`config.mk`:
```
export PLATFORM = asap7
export DESIGN_NAME = prt_dp_ctl_msg_mst_flat
export DESIGN_NICKNAME = d
export VERILOG_FILES = /design/src/rtl/prt_dp_pkg.sv /design/src/rtl/prt_dp_msg_if.sv /design/src/rtl/prt_dp_ctl_msg_chk.sv /design/src/rtl/prt_dp_ctl_msg_mst.sv /design/src/flat_wrapper.sv
export SDC_FILE = /design/constraint.sdc
export NUM_CORES = 1
export LEC_CHECK = 0
export BUFFER_PORTS_ARGS = -buffer_cell BUFx2_ASAP7_75t_R
export CORE_UTILIZATION = 45
export CORNER = BC
export DETAILED_ROUTE_END_ITERATION = 8
export PLACE_DENSITY = 0.71
export REMOVE_ABC_BUFFERS = 1
export SYNTH_ARGS = -nofsm -noshare
export SYNTH_HDL_FRONTEND = slang
export SYNTH_SLANG_ARGS = --single-unit
```
`constraint.sdc`:
```
# times in ps, capacitances in fF
create_clock -name CLK_IN -period 280 [get_ports CLK_IN]
set_input_delay 28 -clock CLK_IN [delete_from_list [all_inputs] [get_ports CLK_IN]]
set_output_delay 28 -clock CLK_IN [all_outputs]
set_load 5 [all_outputs]
```
`src/rtl/prt_dp_pkg.sv`:
```
// Shared definitions for the control-message master: FSM states and the
// word positions of a control frame (header, mask, value).
package prt_dp_pkg;

   typedef enum logic [2:0] {
      IDLE,
      HDR,
      MSK,
      DAT,
      WAIT
   } ctl_state_t;

   localparam logic [1:0] POS_HDR = 2'd0;
   localparam logic [1:0] POS_MSK = 2'd1;
   localparam logic [1:0] POS_VAL = 2'd2;

endpackage

```
`src/rtl/prt_dp_msg_if.sv`:
```
// Message ring link: one word per cycle, framed by som/eom, qualified by vld.
interface prt_dp_msg_if #(
   parameter int P_DAT = 16
);
   logic             som;
   logic             eom;
   logic             vld;
   logic [P_DAT-1:0] dat;

   modport src (output som, eom, dat, vld);
   modport snk (input som, eom, dat, vld);
endinterface

```
`src/rtl/prt_dp_ctl_msg_chk.sv`:
```
// Return-frame comparator: follows frames on the ring return and flags a
// match or mismatch when a frame carrying our header completes or breaks.
module prt_dp_ctl_msg_chk
   import prt_dp_pkg::*;
#(
   parameter int P_MSG_DAT = 16,
   parameter int P_MSG_ID  = 0
) (
   input  logic                 clk,
   input  logic                 rst,
   input  logic                 en,
   input  logic                 som,
   input  logic                 eom,
   input  logic                 vld,
   input  logic [P_MSG_DAT-1:0] dat,
   input  logic [P_MSG_DAT-1:0] msk,
   input  logic [P_MSG_DAT-1:0] val,
   output logic                 match,
   output logic                 mismatch
);

   localparam logic [P_MSG_DAT-1:0] HDR_WORD = P_MSG_DAT'(P_MSG_ID);

   logic [1:0] pos_reg;
   logic       ours_reg;
   logic       diff_reg;
   logic [1:0] wpos;
   logic       tracking;
   logic       wdiff;

   always_comb begin
      wpos     = som ? POS_HDR : pos_reg;
      tracking = som ? (dat == HDR_WORD) : ours_reg;
      wdiff    = ((wpos == POS_MSK) && (dat != msk)) || ((wpos == POS_VAL) && (dat != val));
      match    = 1'b0;
      mismatch = 1'b0;
      if (en && vld && tracking) begin
         if (wpos == POS_VAL) begin
            if (!diff_reg && !wdiff && eom) match = 1'b1;
            else                            mismatch = 1'b1;
         end else if (eom) begin
            mismatch = 1'b1;
         end
      end
   end

   // A som always restarts the frame, discarding whatever was partially seen.
   always_ff @(posedge clk or posedge rst) begin
      if (rst) begin
         pos_reg  <= 2'd0;
         ours_reg <= 1'b0;
         diff_reg <= 1'b0;
      end else if (!en) begin
         pos_reg  <= 2'd0;
         ours_reg <= 1'b0;
         diff_reg <= 1'b0;
      end else if (vld) begin
         if (som) begin
            pos_reg  <= POS_MSK;
            ours_reg <= (dat == HDR_WORD) && !eom;
            diff_reg <= 1'b0;
         end else begin
            if (pos_reg != 2'd3) pos_reg <= pos_reg + 2'd1;
            if (ours_reg) begin
               diff_reg <= diff_reg | wdiff;
               if (eom || (pos_reg == POS_VAL)) ours_reg <= 1'b0;
            end
         end
      end
   end

endmodule

```
`src/rtl/prt_dp_ctl_msg_mst.sv`:
```
// Control-message master: sends a header/mask/value frame on the ring and
// waits for it to come back intact. Optional return timeout: PRT_DP_CTL_MSG_TIMEOUT_EN.
module prt_dp_ctl_msg_mst
   import prt_dp_pkg::*;
#(
   parameter int P_MSG_DAT = 16,
   parameter int P_MSG_ID  = 0,
   parameter int P_TO_CYC  = 1023
) (
   input  logic                 RST_IN,
   input  logic                 CLK_IN,
   prt_dp_msg_if.src            MSG_SRC_IF,
   prt_dp_msg_if.snk            MSG_SNK_IF,
   input  logic                 REQ_IN,
   input  logic [P_MSG_DAT-1:0] REQ_MSK_IN,
   input  logic [P_MSG_DAT-1:0] REQ_DAT_IN,
   output logic                 BUSY_OUT,
   output logic                 DONE_OUT,
   output logic                 ERR_OUT
);

   localparam logic [P_MSG_DAT-1:0] HDR_WORD = P_MSG_DAT'(P_MSG_ID);

   ctl_state_t           state_reg, state_next;
   logic [P_MSG_DAT-1:0] msk_reg;
   logic [P_MSG_DAT-1:0] val_reg;
   logic                 done_reg, done_next;
   logic                 err_reg, err_next;
   logic                 chk_match;
   logic                 chk_mismatch;
   logic                 timeout;
   logic                 src_vld, src_som, src_eom;
   logic [P_MSG_DAT-1:0] src_dat;

`ifdef PRT_DP_CTL_MSG_TIMEOUT_EN
   localparam int TO_W = $clog2(P_TO_CYC + 1);
   logic [TO_W-1:0] to_cnt_reg;

   always_ff @(posedge CLK_IN or posedge RST_IN) begin
      if (RST_IN)                 to_cnt_reg <= '0;
      else if (state_reg == WAIT) to_cnt_reg <= to_cnt_reg + TO_W'(1);
      else                        to_cnt_reg <= '0;
   end

   assign timeout = (state_reg == WAIT) && (to_cnt_reg == TO_W'(P_TO_CYC - 1));
`else
   assign timeout = 1'b0;
   // Without the timeout P_TO_CYC has no effect.
   if (P_TO_CYC < 1) begin : g_to_unused
   end
`endif

   // Tracking runs from HDR onward because a short ring returns our header
   // while the later words are still going out.
   prt_dp_ctl_msg_chk #(
      .P_MSG_DAT (P_MSG_DAT),
      .P_MSG_ID  (P_MSG_ID)
   ) u_chk (
      .clk      (CLK_IN),
      .rst      (RST_IN),
      .en       (state_reg != IDLE),
      .som      (MSG_SNK_IF.som),
      .eom      (MSG_SNK_IF.eom),
      .vld      (MSG_SNK_IF.vld),
      .dat      (MSG_SNK_IF.dat),
      .msk      (msk_reg),
      .val      (val_reg),
      .match    (chk_match),
      .mismatch (chk_mismatch)
   );

   // Results only count once our value word is on the ring, so a stale
   // frame seen during HDR/MSK cannot cut our own frame short.
   always_comb begin
      state_next = state_reg;
      done_next  = 1'b0;
      err_next   = 1'b0;
      case (state_reg)
         IDLE: if (REQ_IN) state_next = HDR;
         HDR:  state_next = MSK;
         MSK:  state_next = DAT;
         DAT, WAIT: begin
            if (chk_match) begin
               state_next = IDLE;
               done_next  = 1'b1;
            end else if (chk_mismatch || timeout) begin
               state_next = IDLE;
               err_next   = 1'b1;
            end else begin
               state_next = WAIT;
            end
         end
         default: state_next = IDLE;
      endcase
   end

   always_ff @(posedge CLK_IN or posedge RST_IN) begin
      if (RST_IN) begin
         state_reg <= IDLE;
         msk_reg   <= '0;
         val_reg   <= '0;
         done_reg  <= 1'b0;
         err_reg   <= 1'b0;
      end else begin
         state_reg <= state_next;
         done_reg  <= done_next;
         err_reg   <= err_next;
         if ((state_reg == IDLE) && REQ_IN) begin
            msk_reg <= REQ_MSK_IN;
            val_reg <= REQ_DAT_IN;
         end
      end
   end

   always_comb begin
      src_vld = 1'b0;
      src_som = 1'b0;
      src_eom = 1'b0;
      src_dat = '0;
      case (state_reg)
         HDR: begin
            src_vld = 1'b1;
            src_som = 1'b1;
            src_dat = HDR_WORD;
         end
         MSK: begin
            src_vld = 1'b1;
            src_dat = msk_reg;
         end
         DAT: begin
            src_vld = 1'b1;
            src_eom = 1'b1;
            src_dat = val_reg;
         end
         default: ;
      endcase
   end

   assign MSG_SRC_IF.vld = src_vld;
   assign MSG_SRC_IF.som = src_som;
   assign MSG_SRC_IF.eom = src_eom;
   assign MSG_SRC_IF.dat = src_dat;
   assign BUSY_OUT       = (state_reg != IDLE);
   assign DONE_OUT       = done_reg;
   assign ERR_OUT        = err_reg;

endmodule

```
`src/flat_wrapper.sv`:
```
// flat-port wrapper written by rule: the top's interface ports become plain ports
module prt_dp_ctl_msg_mst_flat import prt_dp_pkg::*;
#(
   parameter int P_MSG_DAT = 16,
   parameter int P_MSG_ID  = 0,
   parameter int P_TO_CYC  = 1023
)
  (RST_IN, CLK_IN, REQ_IN, REQ_MSK_IN, REQ_DAT_IN, BUSY_OUT, DONE_OUT, ERR_OUT, MSG_SRC_IF_som, MSG_SRC_IF_eom, MSG_SRC_IF_dat, MSG_SRC_IF_vld, MSG_SNK_IF_som, MSG_SNK_IF_eom, MSG_SNK_IF_dat, MSG_SNK_IF_vld);
  prt_dp_msg_if #(.P_DAT((16))) MSG_SRC_IF_i ();
  prt_dp_msg_if #(.P_DAT((16))) MSG_SNK_IF_i ();
  input  logic RST_IN;
  input  logic CLK_IN;
  input  logic REQ_IN;
  input  logic [P_MSG_DAT-1:0] REQ_MSK_IN;
  input  logic [P_MSG_DAT-1:0] REQ_DAT_IN;
  output logic BUSY_OUT;
  output logic DONE_OUT;
  output logic ERR_OUT;
  output wire logic [$bits(MSG_SRC_IF_i.som)-1:0] MSG_SRC_IF_som;
  output wire logic [$bits(MSG_SRC_IF_i.eom)-1:0] MSG_SRC_IF_eom;
  output wire logic [$bits(MSG_SRC_IF_i.dat)-1:0] MSG_SRC_IF_dat;
  output wire logic [$bits(MSG_SRC_IF_i.vld)-1:0] MSG_SRC_IF_vld;
  input wire logic [$bits(MSG_SNK_IF_i.som)-1:0] MSG_SNK_IF_som;
  input wire logic [$bits(MSG_SNK_IF_i.eom)-1:0] MSG_SNK_IF_eom;
  input wire logic [$bits(MSG_SNK_IF_i.dat)-1:0] MSG_SNK_IF_dat;
  input wire logic [$bits(MSG_SNK_IF_i.vld)-1:0] MSG_SNK_IF_vld;
  assign MSG_SRC_IF_som = MSG_SRC_IF_i.som;
  assign MSG_SRC_IF_eom = MSG_SRC_IF_i.eom;
  assign MSG_SRC_IF_dat = MSG_SRC_IF_i.dat;
  assign MSG_SRC_IF_vld = MSG_SRC_IF_i.vld;
  assign MSG_SNK_IF_i.som = MSG_SNK_IF_som;
  assign MSG_SNK_IF_i.eom = MSG_SNK_IF_eom;
  assign MSG_SNK_IF_i.dat = MSG_SNK_IF_dat;
  assign MSG_SNK_IF_i.vld = MSG_SNK_IF_vld;
  prt_dp_ctl_msg_mst #(.P_MSG_DAT(P_MSG_DAT), .P_MSG_ID(P_MSG_ID), .P_TO_CYC(P_TO_CYC)) u_core (.RST_IN(RST_IN), .CLK_IN(CLK_IN), .MSG_SRC_IF(MSG_SRC_IF_i), .MSG_SNK_IF(MSG_SNK_IF_i), .REQ_IN(REQ_IN), .REQ_MSK_IN(REQ_MSK_IN), .REQ_DAT_IN(REQ_DAT_IN), .BUSY_OUT(BUSY_OUT), .DONE_OUT(DONE_OUT), .ERR_OUT(ERR_OUT));
endmodule
```
==> impl_metrics.yaml, run 1 <==
clock_tree:
  clock_latency_ps: 40
  hold_buffers: 21
  postCtsSetupBuffers: 0
  h-tree-depth: 2
  cts_tree: "built"
  cts_resized: 0
  cts.sinks: 41
  cts_root_buf: "BUFx2"
  cts_buffer_depth: 2
  cts_buffers: 5
  clk_pin_slew_worst_paths_ps: 26
power_and_ir_drop:
  ir_drop_mv: 7.11
  pwr-share-comb_pct: 55.0
  netSwitchingPower_mw: 0.591
  powerDensity_nw_per_um2: 30600
  power.leakage_nw: 24.8
  clkPwrFrac_pct: 10.4
  pwr-share-seq_pct: 34.5
  finalPower_mw: 1.45
  p_int_mw: 0.864
  p_sw_share_pct: 40.6
cells_and_area:
  drive_above_1_share_pct: 49.6
  final_area_um2: 47.6
  multiInputGateArea_um2: 18.5
  area_delta_synth_final_pct: 34.3
  final-seq-area_um2: 15.5
  final_nets: 430
  antennaDiodeCount: 0
  filler_cell_count: 433
status:
  outcome: "complete, no violations"
global_routing:
  busiest_layer: "M2"
  m2_usage_pct: 18.2
  use_m4_pct: 2.47
  grt_overflow: 0
  grt_pass1_wl_um: 1210
  grtUsagem3_pct: 14.3
  grt_use_total_pct: 7.88
  grt_max_degree: 64
  first_global_vias: 2539
route:
  drt-pass1-iter-count: 3
  drc_errors: 0
  avgViaCountPerCell: 6.07
  wl_per_cell_um: 1.73
  drtAntennaViolNets: 0
  vias: 2675
  dr.first_iter.drc_count: 83
  wl_um: 763
timing:
  finalWorstSetupSlack_ps: 17.9
  min_period_over_period_pct: 93.6
  maxSlewHeadroom_pct: 60.5
  fin_tns_setup_ps: 0
  drv_slew: 0
  rsz0062_at_grt: "no"
  fmax_mhz: 3810
  finalCriticalPeriod_ps: 262
  hold_viol: 0
  clock-skew-final_ps: 4.49
  max_slew.worst_pin.slew_ps: 127
  setup_viol: 0
synth:
  post-synth-top-area-cell: "DFFASRHQNx1"
  synthCells: 228
  synth_seq_area_share_pct: 43.9
  syn_area_um2: 35.4
  syn_avg_cell_area_um2: 0.155
  synth_area_leaders: "DFFASRHQNx1 44%, XNOR2x2 11%, OA21x2 9.5%, NAND2x1 8.9%, OAI22x1 7.4%"
  yosys_warnings: 1
  synthFlopType: "DFFASRHQNx1"
  ys_types: 24
  async_reset_ff_share_pct: 100
  synth_top_cell_area_share_pct: 43.9
  ys_ff_latch: 41
place:
  numPortBuffers: 75
  dp_hpwl_um: 593
  pre_cts_slack_ps: 55.4
  gp_congestion: 0.523
  place_area_um2: 44.3
floorplanning:
  initial_core_util_pct: 46.6
  die_area_um2: 118
  placementRows: 32
  die_w_um: 10.9
  coreArea_um2: 76.0
  fp.dieH_um: 10.9
  ioPinCount: 76
setup_path:
  worst_setup_path_end_kind: "output pin"
  reg2regPathDepth: 6
  required_ps: 252
  worstSetupPathType: "reg2out"
  cp_max_fo: 12
  critPathArrivalTime_ps: 234
  critPathLaunchType: "flip-flop"
run:
  drv_cap: 0
hold_path:
  hold_class: "in2reg"
  whs_path_depth: 2
[worst paths after layout]
kind	slack (ps)	to	from
setup / recovery	18	MSG_SRC_IF_dat[15]	u_core.state_reg[2]$_DFFE_PP0P_
hold / removal	9	u_core.u_chk.pos_reg[0]$_DFFE_PP0P_	MSG_SNK_IF_vld
setup reg to reg	50	u_core.DONE_OUT$_DFF_PP0_	u_core.val_reg[13]$_DFFE_PP0P_
hold reg to reg	41	u_core.u_chk.diff_reg$_DFFE_PP0P_	u_core.u_chk.diff_reg$_DFFE_PP0P_
max in group asynchronous	193	u_core.val_reg[5]$_DFFE_PP0P_	RST_IN
min in group asynchronous	11	u_core.msk_reg[7]$_DFFE_PP0P_	RST_IN
[layout make-up]
type,count,share of cell area [%]
inverters,15,1.38
well taps,64,3.92
repair buffers,111,17.4
tie cells,41,3.77
flip-flops and latches,41,32.6
clock buffers,8,1.99
multi-input cells,161,38.9
[per-stage QoR]
step / std cells / hold WS (ps) / utilization, %
global route: 441 / 5.62 / 62.6
detailed placement: 401 / 40.4 / 58.3
finish: 441 / 9.04 / 62.6
CTS: 430 / 0.0424 / 61.5
global placement: 401 / 40.4 / 58.3
floorplan: 258 / 32.9 / -
[worst max-delay path: stages, from the launching register on]
cell and delay [ps]:
DFFASRHQNx1 61, INVx1 14, OR3x1 46, BUFx6f 31
OAI22x1 12, BUFx2 22
[cells in the mapped netlist (all sizes together) (2+ instances only)]
cell	number
AO221	2
OR4	12
AND3	5
NOR2	3
BUF	10
OR5	3
DFFASRHQN	41
AND2	3
OAI21	2
OR2	2
XNOR2	29
OA21	33
OAI22	18
OA211	2
INV	15
NAND2	36
AO21	2
OR3	5
[cell families after synthesis]
family	Yosys count	synth area share, %
AOI/OAI and AO/OA	61	20.3
xor gates and xnor gates	30	13.7
buffers and inverters	25	3.91
DFF	41	43.9
other	1	0.123
and+or+nand+nor	70	18.1
[per-layer routing]
layer	wire length, µm	part of all wire [%]	vias to the layer above
M2	294	39	1430
M7	0	0	-
M3	347	45	157
M5	52	6.8	0
M4	68	8.9	49
M6	0	0	0
M1	-	-	1039
[power by group through the flow]
| stage | registers, mW | clock network, mW | logic (mW) |
|---|---|---|---|
| floorplan | 0.492 | 0 | 0.657 |
| global placement | 0.508 | 0 | 0.788 |
| detailed placement | 0.510 | 0 | 0.791 |
| CTS | 0.502 | 0.153 | 0.801 |
| global route | 0.511 | 0.158 | 0.830 |
| finish | 0.503 | 0.151 | 0.801 |
[placed cells by master (no fill, tap or decap), types with 3 or more instances in the layout]
cell / instances
BUFx2: 112
DFFASRHQNx1: 41
TIEHIx1: 41
NAND2x1: 35
OA21x2: 33
XNOR2x2: 25
OAI22x1: 18
INVx1: 15
OR4x1: 12
AND3x1: 5
OR3x1: 5
XNOR2x1: 4
NOR2x1: 3
AND2x2: 3
OR5x1: 3
Power figures use the tool's default switching activity.
==> inputs of run 2 (changes only) <==
--- a/config.mk
+++ b/config.mk
@@ -10,6 +10,7 @@
 export CORNER = BC
 export DETAILED_ROUTE_END_ITERATION = 8
 export PLACE_DENSITY = 0.71
+export RECOVER_POWER = 25
 export REMOVE_ABC_BUFFERS = 1
 export SYNTH_ARGS = -nofsm -noshare
 export SYNTH_HDL_FRONTEND = slang
==> run 2 against run 1 <==
Net effect: combinational power about the same; clock-buffer cell count did not move; register-to-register slack about the same; first-iteration DRC count stayed put; total power hardly changed; critical endpoint unchanged; highest routed layer unchanged.
==> impl_metrics.yaml, run 2 (synthesis results as in run 1) <==
run:
  drv_cap: 0
floorplanning:
  initial_core_util_pct: 46.6
  die_area_um2: 118
  die_w_um: 10.9
  fp.dieH_um: 10.9
  placementRows: 32
  ioPinCount: 76
  coreArea_um2: 76.0
cells_and_area:
  antennaDiodeCount: 0
  final_nets: 430
  final_area_um2: 47.6
  multiInputGateArea_um2: 18.5
  fin_util_pct: 62.6
  filler_cell_count: 434
  final-seq-area_um2: 15.5
  layout_commonest_cell: "BUFx2"
  final_cell_mix: "113 x BUFx2, 41 x DFFASRHQNx1, 41 x TIEHIx1"
  area_delta_synth_final_pct: 34.3
  finalNonFillerCells: 441
  drive_above_1_share_pct: 49.6
setup_path:
  cp_slowest_cell: "DFFASRHQNx1"
  slowest_delay_ps: 61
  crit_chain: "INVx1 -> OR3x1 -> BUFx6f -> OAI22x1 -> BUFx2"
  cp_max_fo: 12
  critPathArrivalTime_ps: 234
  worst_setup_path_end_kind: "output pin"
  worstSetupPathType: "reg2out"
  critPathLaunchType: "flip-flop"
  required_ps: 252
  rrSetupSlack_ps: 50
timing:
  hold_viol: 0
  hold_slack_ps: 9.04
  maxSlewHeadroom_pct: 60.7
  clock-skew-final_ps: 4.49
  fmax_mhz: 3810
  finalWorstSetupSlack_ps: 17.9
  min_period_over_period_pct: 93.6
  setup_viol: 0
  drv_slew: 0
  rsz0062_at_grt: "no"
  finalCriticalPeriod_ps: 262
  max_slew.worst_pin.slew_ps: 126
  fin_tns_setup_ps: 0
route:
  drtAntennaViolNets: 0
  drc_errors: 0
  wl_per_cell_um: 1.73
  drt-pass1-iter-count: 3
  avgViaCountPerCell: 6.07
  vias: 2675
  dr.first_iter.drc_count: 83
  wl_um: 763
global_routing:
  grt_use_total_pct: 7.88
  grt_max_degree: 64
  first_global_vias: 2539
  grt_overflow: 0
  grt_pass1_wl_um: 1210
clock_tree:
  cts_tree: "built"
  cts_root_buf: "BUFx2"
  cts_buffer_depth: 2
  cts_buffers: 5
  h-tree-depth: 2
  clock_latency_ps: 40
  clk_pin_slew_worst_paths_ps: 26
  cts_resized: 0
  cts.sinks: 41
place:
  place_area_um2: 44.3
  gp_congestion: 0.523
  pre_cts_slack_ps: 55.4
  numPortBuffers: 75
  dpl.cell_count: 401
  dp_hpwl_um: 593
power_and_ir_drop:
  powerDensity_nw_per_um2: 30600
  finalPower_mw: 1.45
  ir_drop_mv: 7.11
  power.leakage_nw: 24.8
status:
  outcome: "complete, no violations"
hold_path:
  hold_class: "in2reg"
[run 2: power breakdown]
| group | switching (mW) | internal (mW) | leakage, nW | total (mW) |
|---|---|---|---|---|
| sequential | 0.143 | 0.360 | 4.91 | 0.503 |
| clock | 0.0711 | 0.0803 | 0.750 | 0.151 |
| combinational | 0.377 | 0.424 | 19.1 | 0.801 |
[run 2: worst paths after layout]
kind,end,from,cells past startpoint
worst min register to register,u_core.u_chk.diff_reg$_DFFE_PP0P_,u_core.u_chk.diff_reg$_DFFE_PP0P_,1
worst min-delay path,u_core.u_chk.pos_reg[0]$_DFFE_PP0P_,MSG_SNK_IF_vld,2
worst max-delay path,MSG_SRC_IF_dat[15],u_core.state_reg[2]$_DFFE_PP0P_,5
min in group asynchronous,u_core.msk_reg[7]$_DFFE_PP0P_,RST_IN,2
max in group asynchronous,u_core.val_reg[5]$_DFFE_PP0P_,RST_IN,3
worst max register to register,u_core.DONE_OUT$_DFF_PP0_,u_core.val_reg[13]$_DFFE_PP0P_,6
[run 2: worst max-delay path, delay by kind of cell, from the launching register on]
family                 cells  cell delay (ps)
AO/OA/AOI/OAI              1               12
buffers and inverters      3               67
flip-flops                 1               61
AND/OR/NAND/NOR            1               46
[run 2: area by class of cell]
cell class,count,share of cell area [%]
repair buffers,111,17.3
multi-input cells,161,38.9
flip-flops and latches,41,32.7
clock buffers,8,1.99
tie cells,41,3.77
inverters,15,1.38
well taps,64,3.92
[run 2: repair_timing]
action	CTS	global route
setup buffers	0	0
hold buffers	21	11
endpoints found under the hold margin	21	11
[run 2: metal layers]
metal	track usage (%)	wire, µm	up-vias
M1	-	-	1039
M2	18.2	294	1430
M3	14.3	347	157
M4	2.47	68	49
M5	3.92	52	0
M6	0	0	0
M7	0	0	-
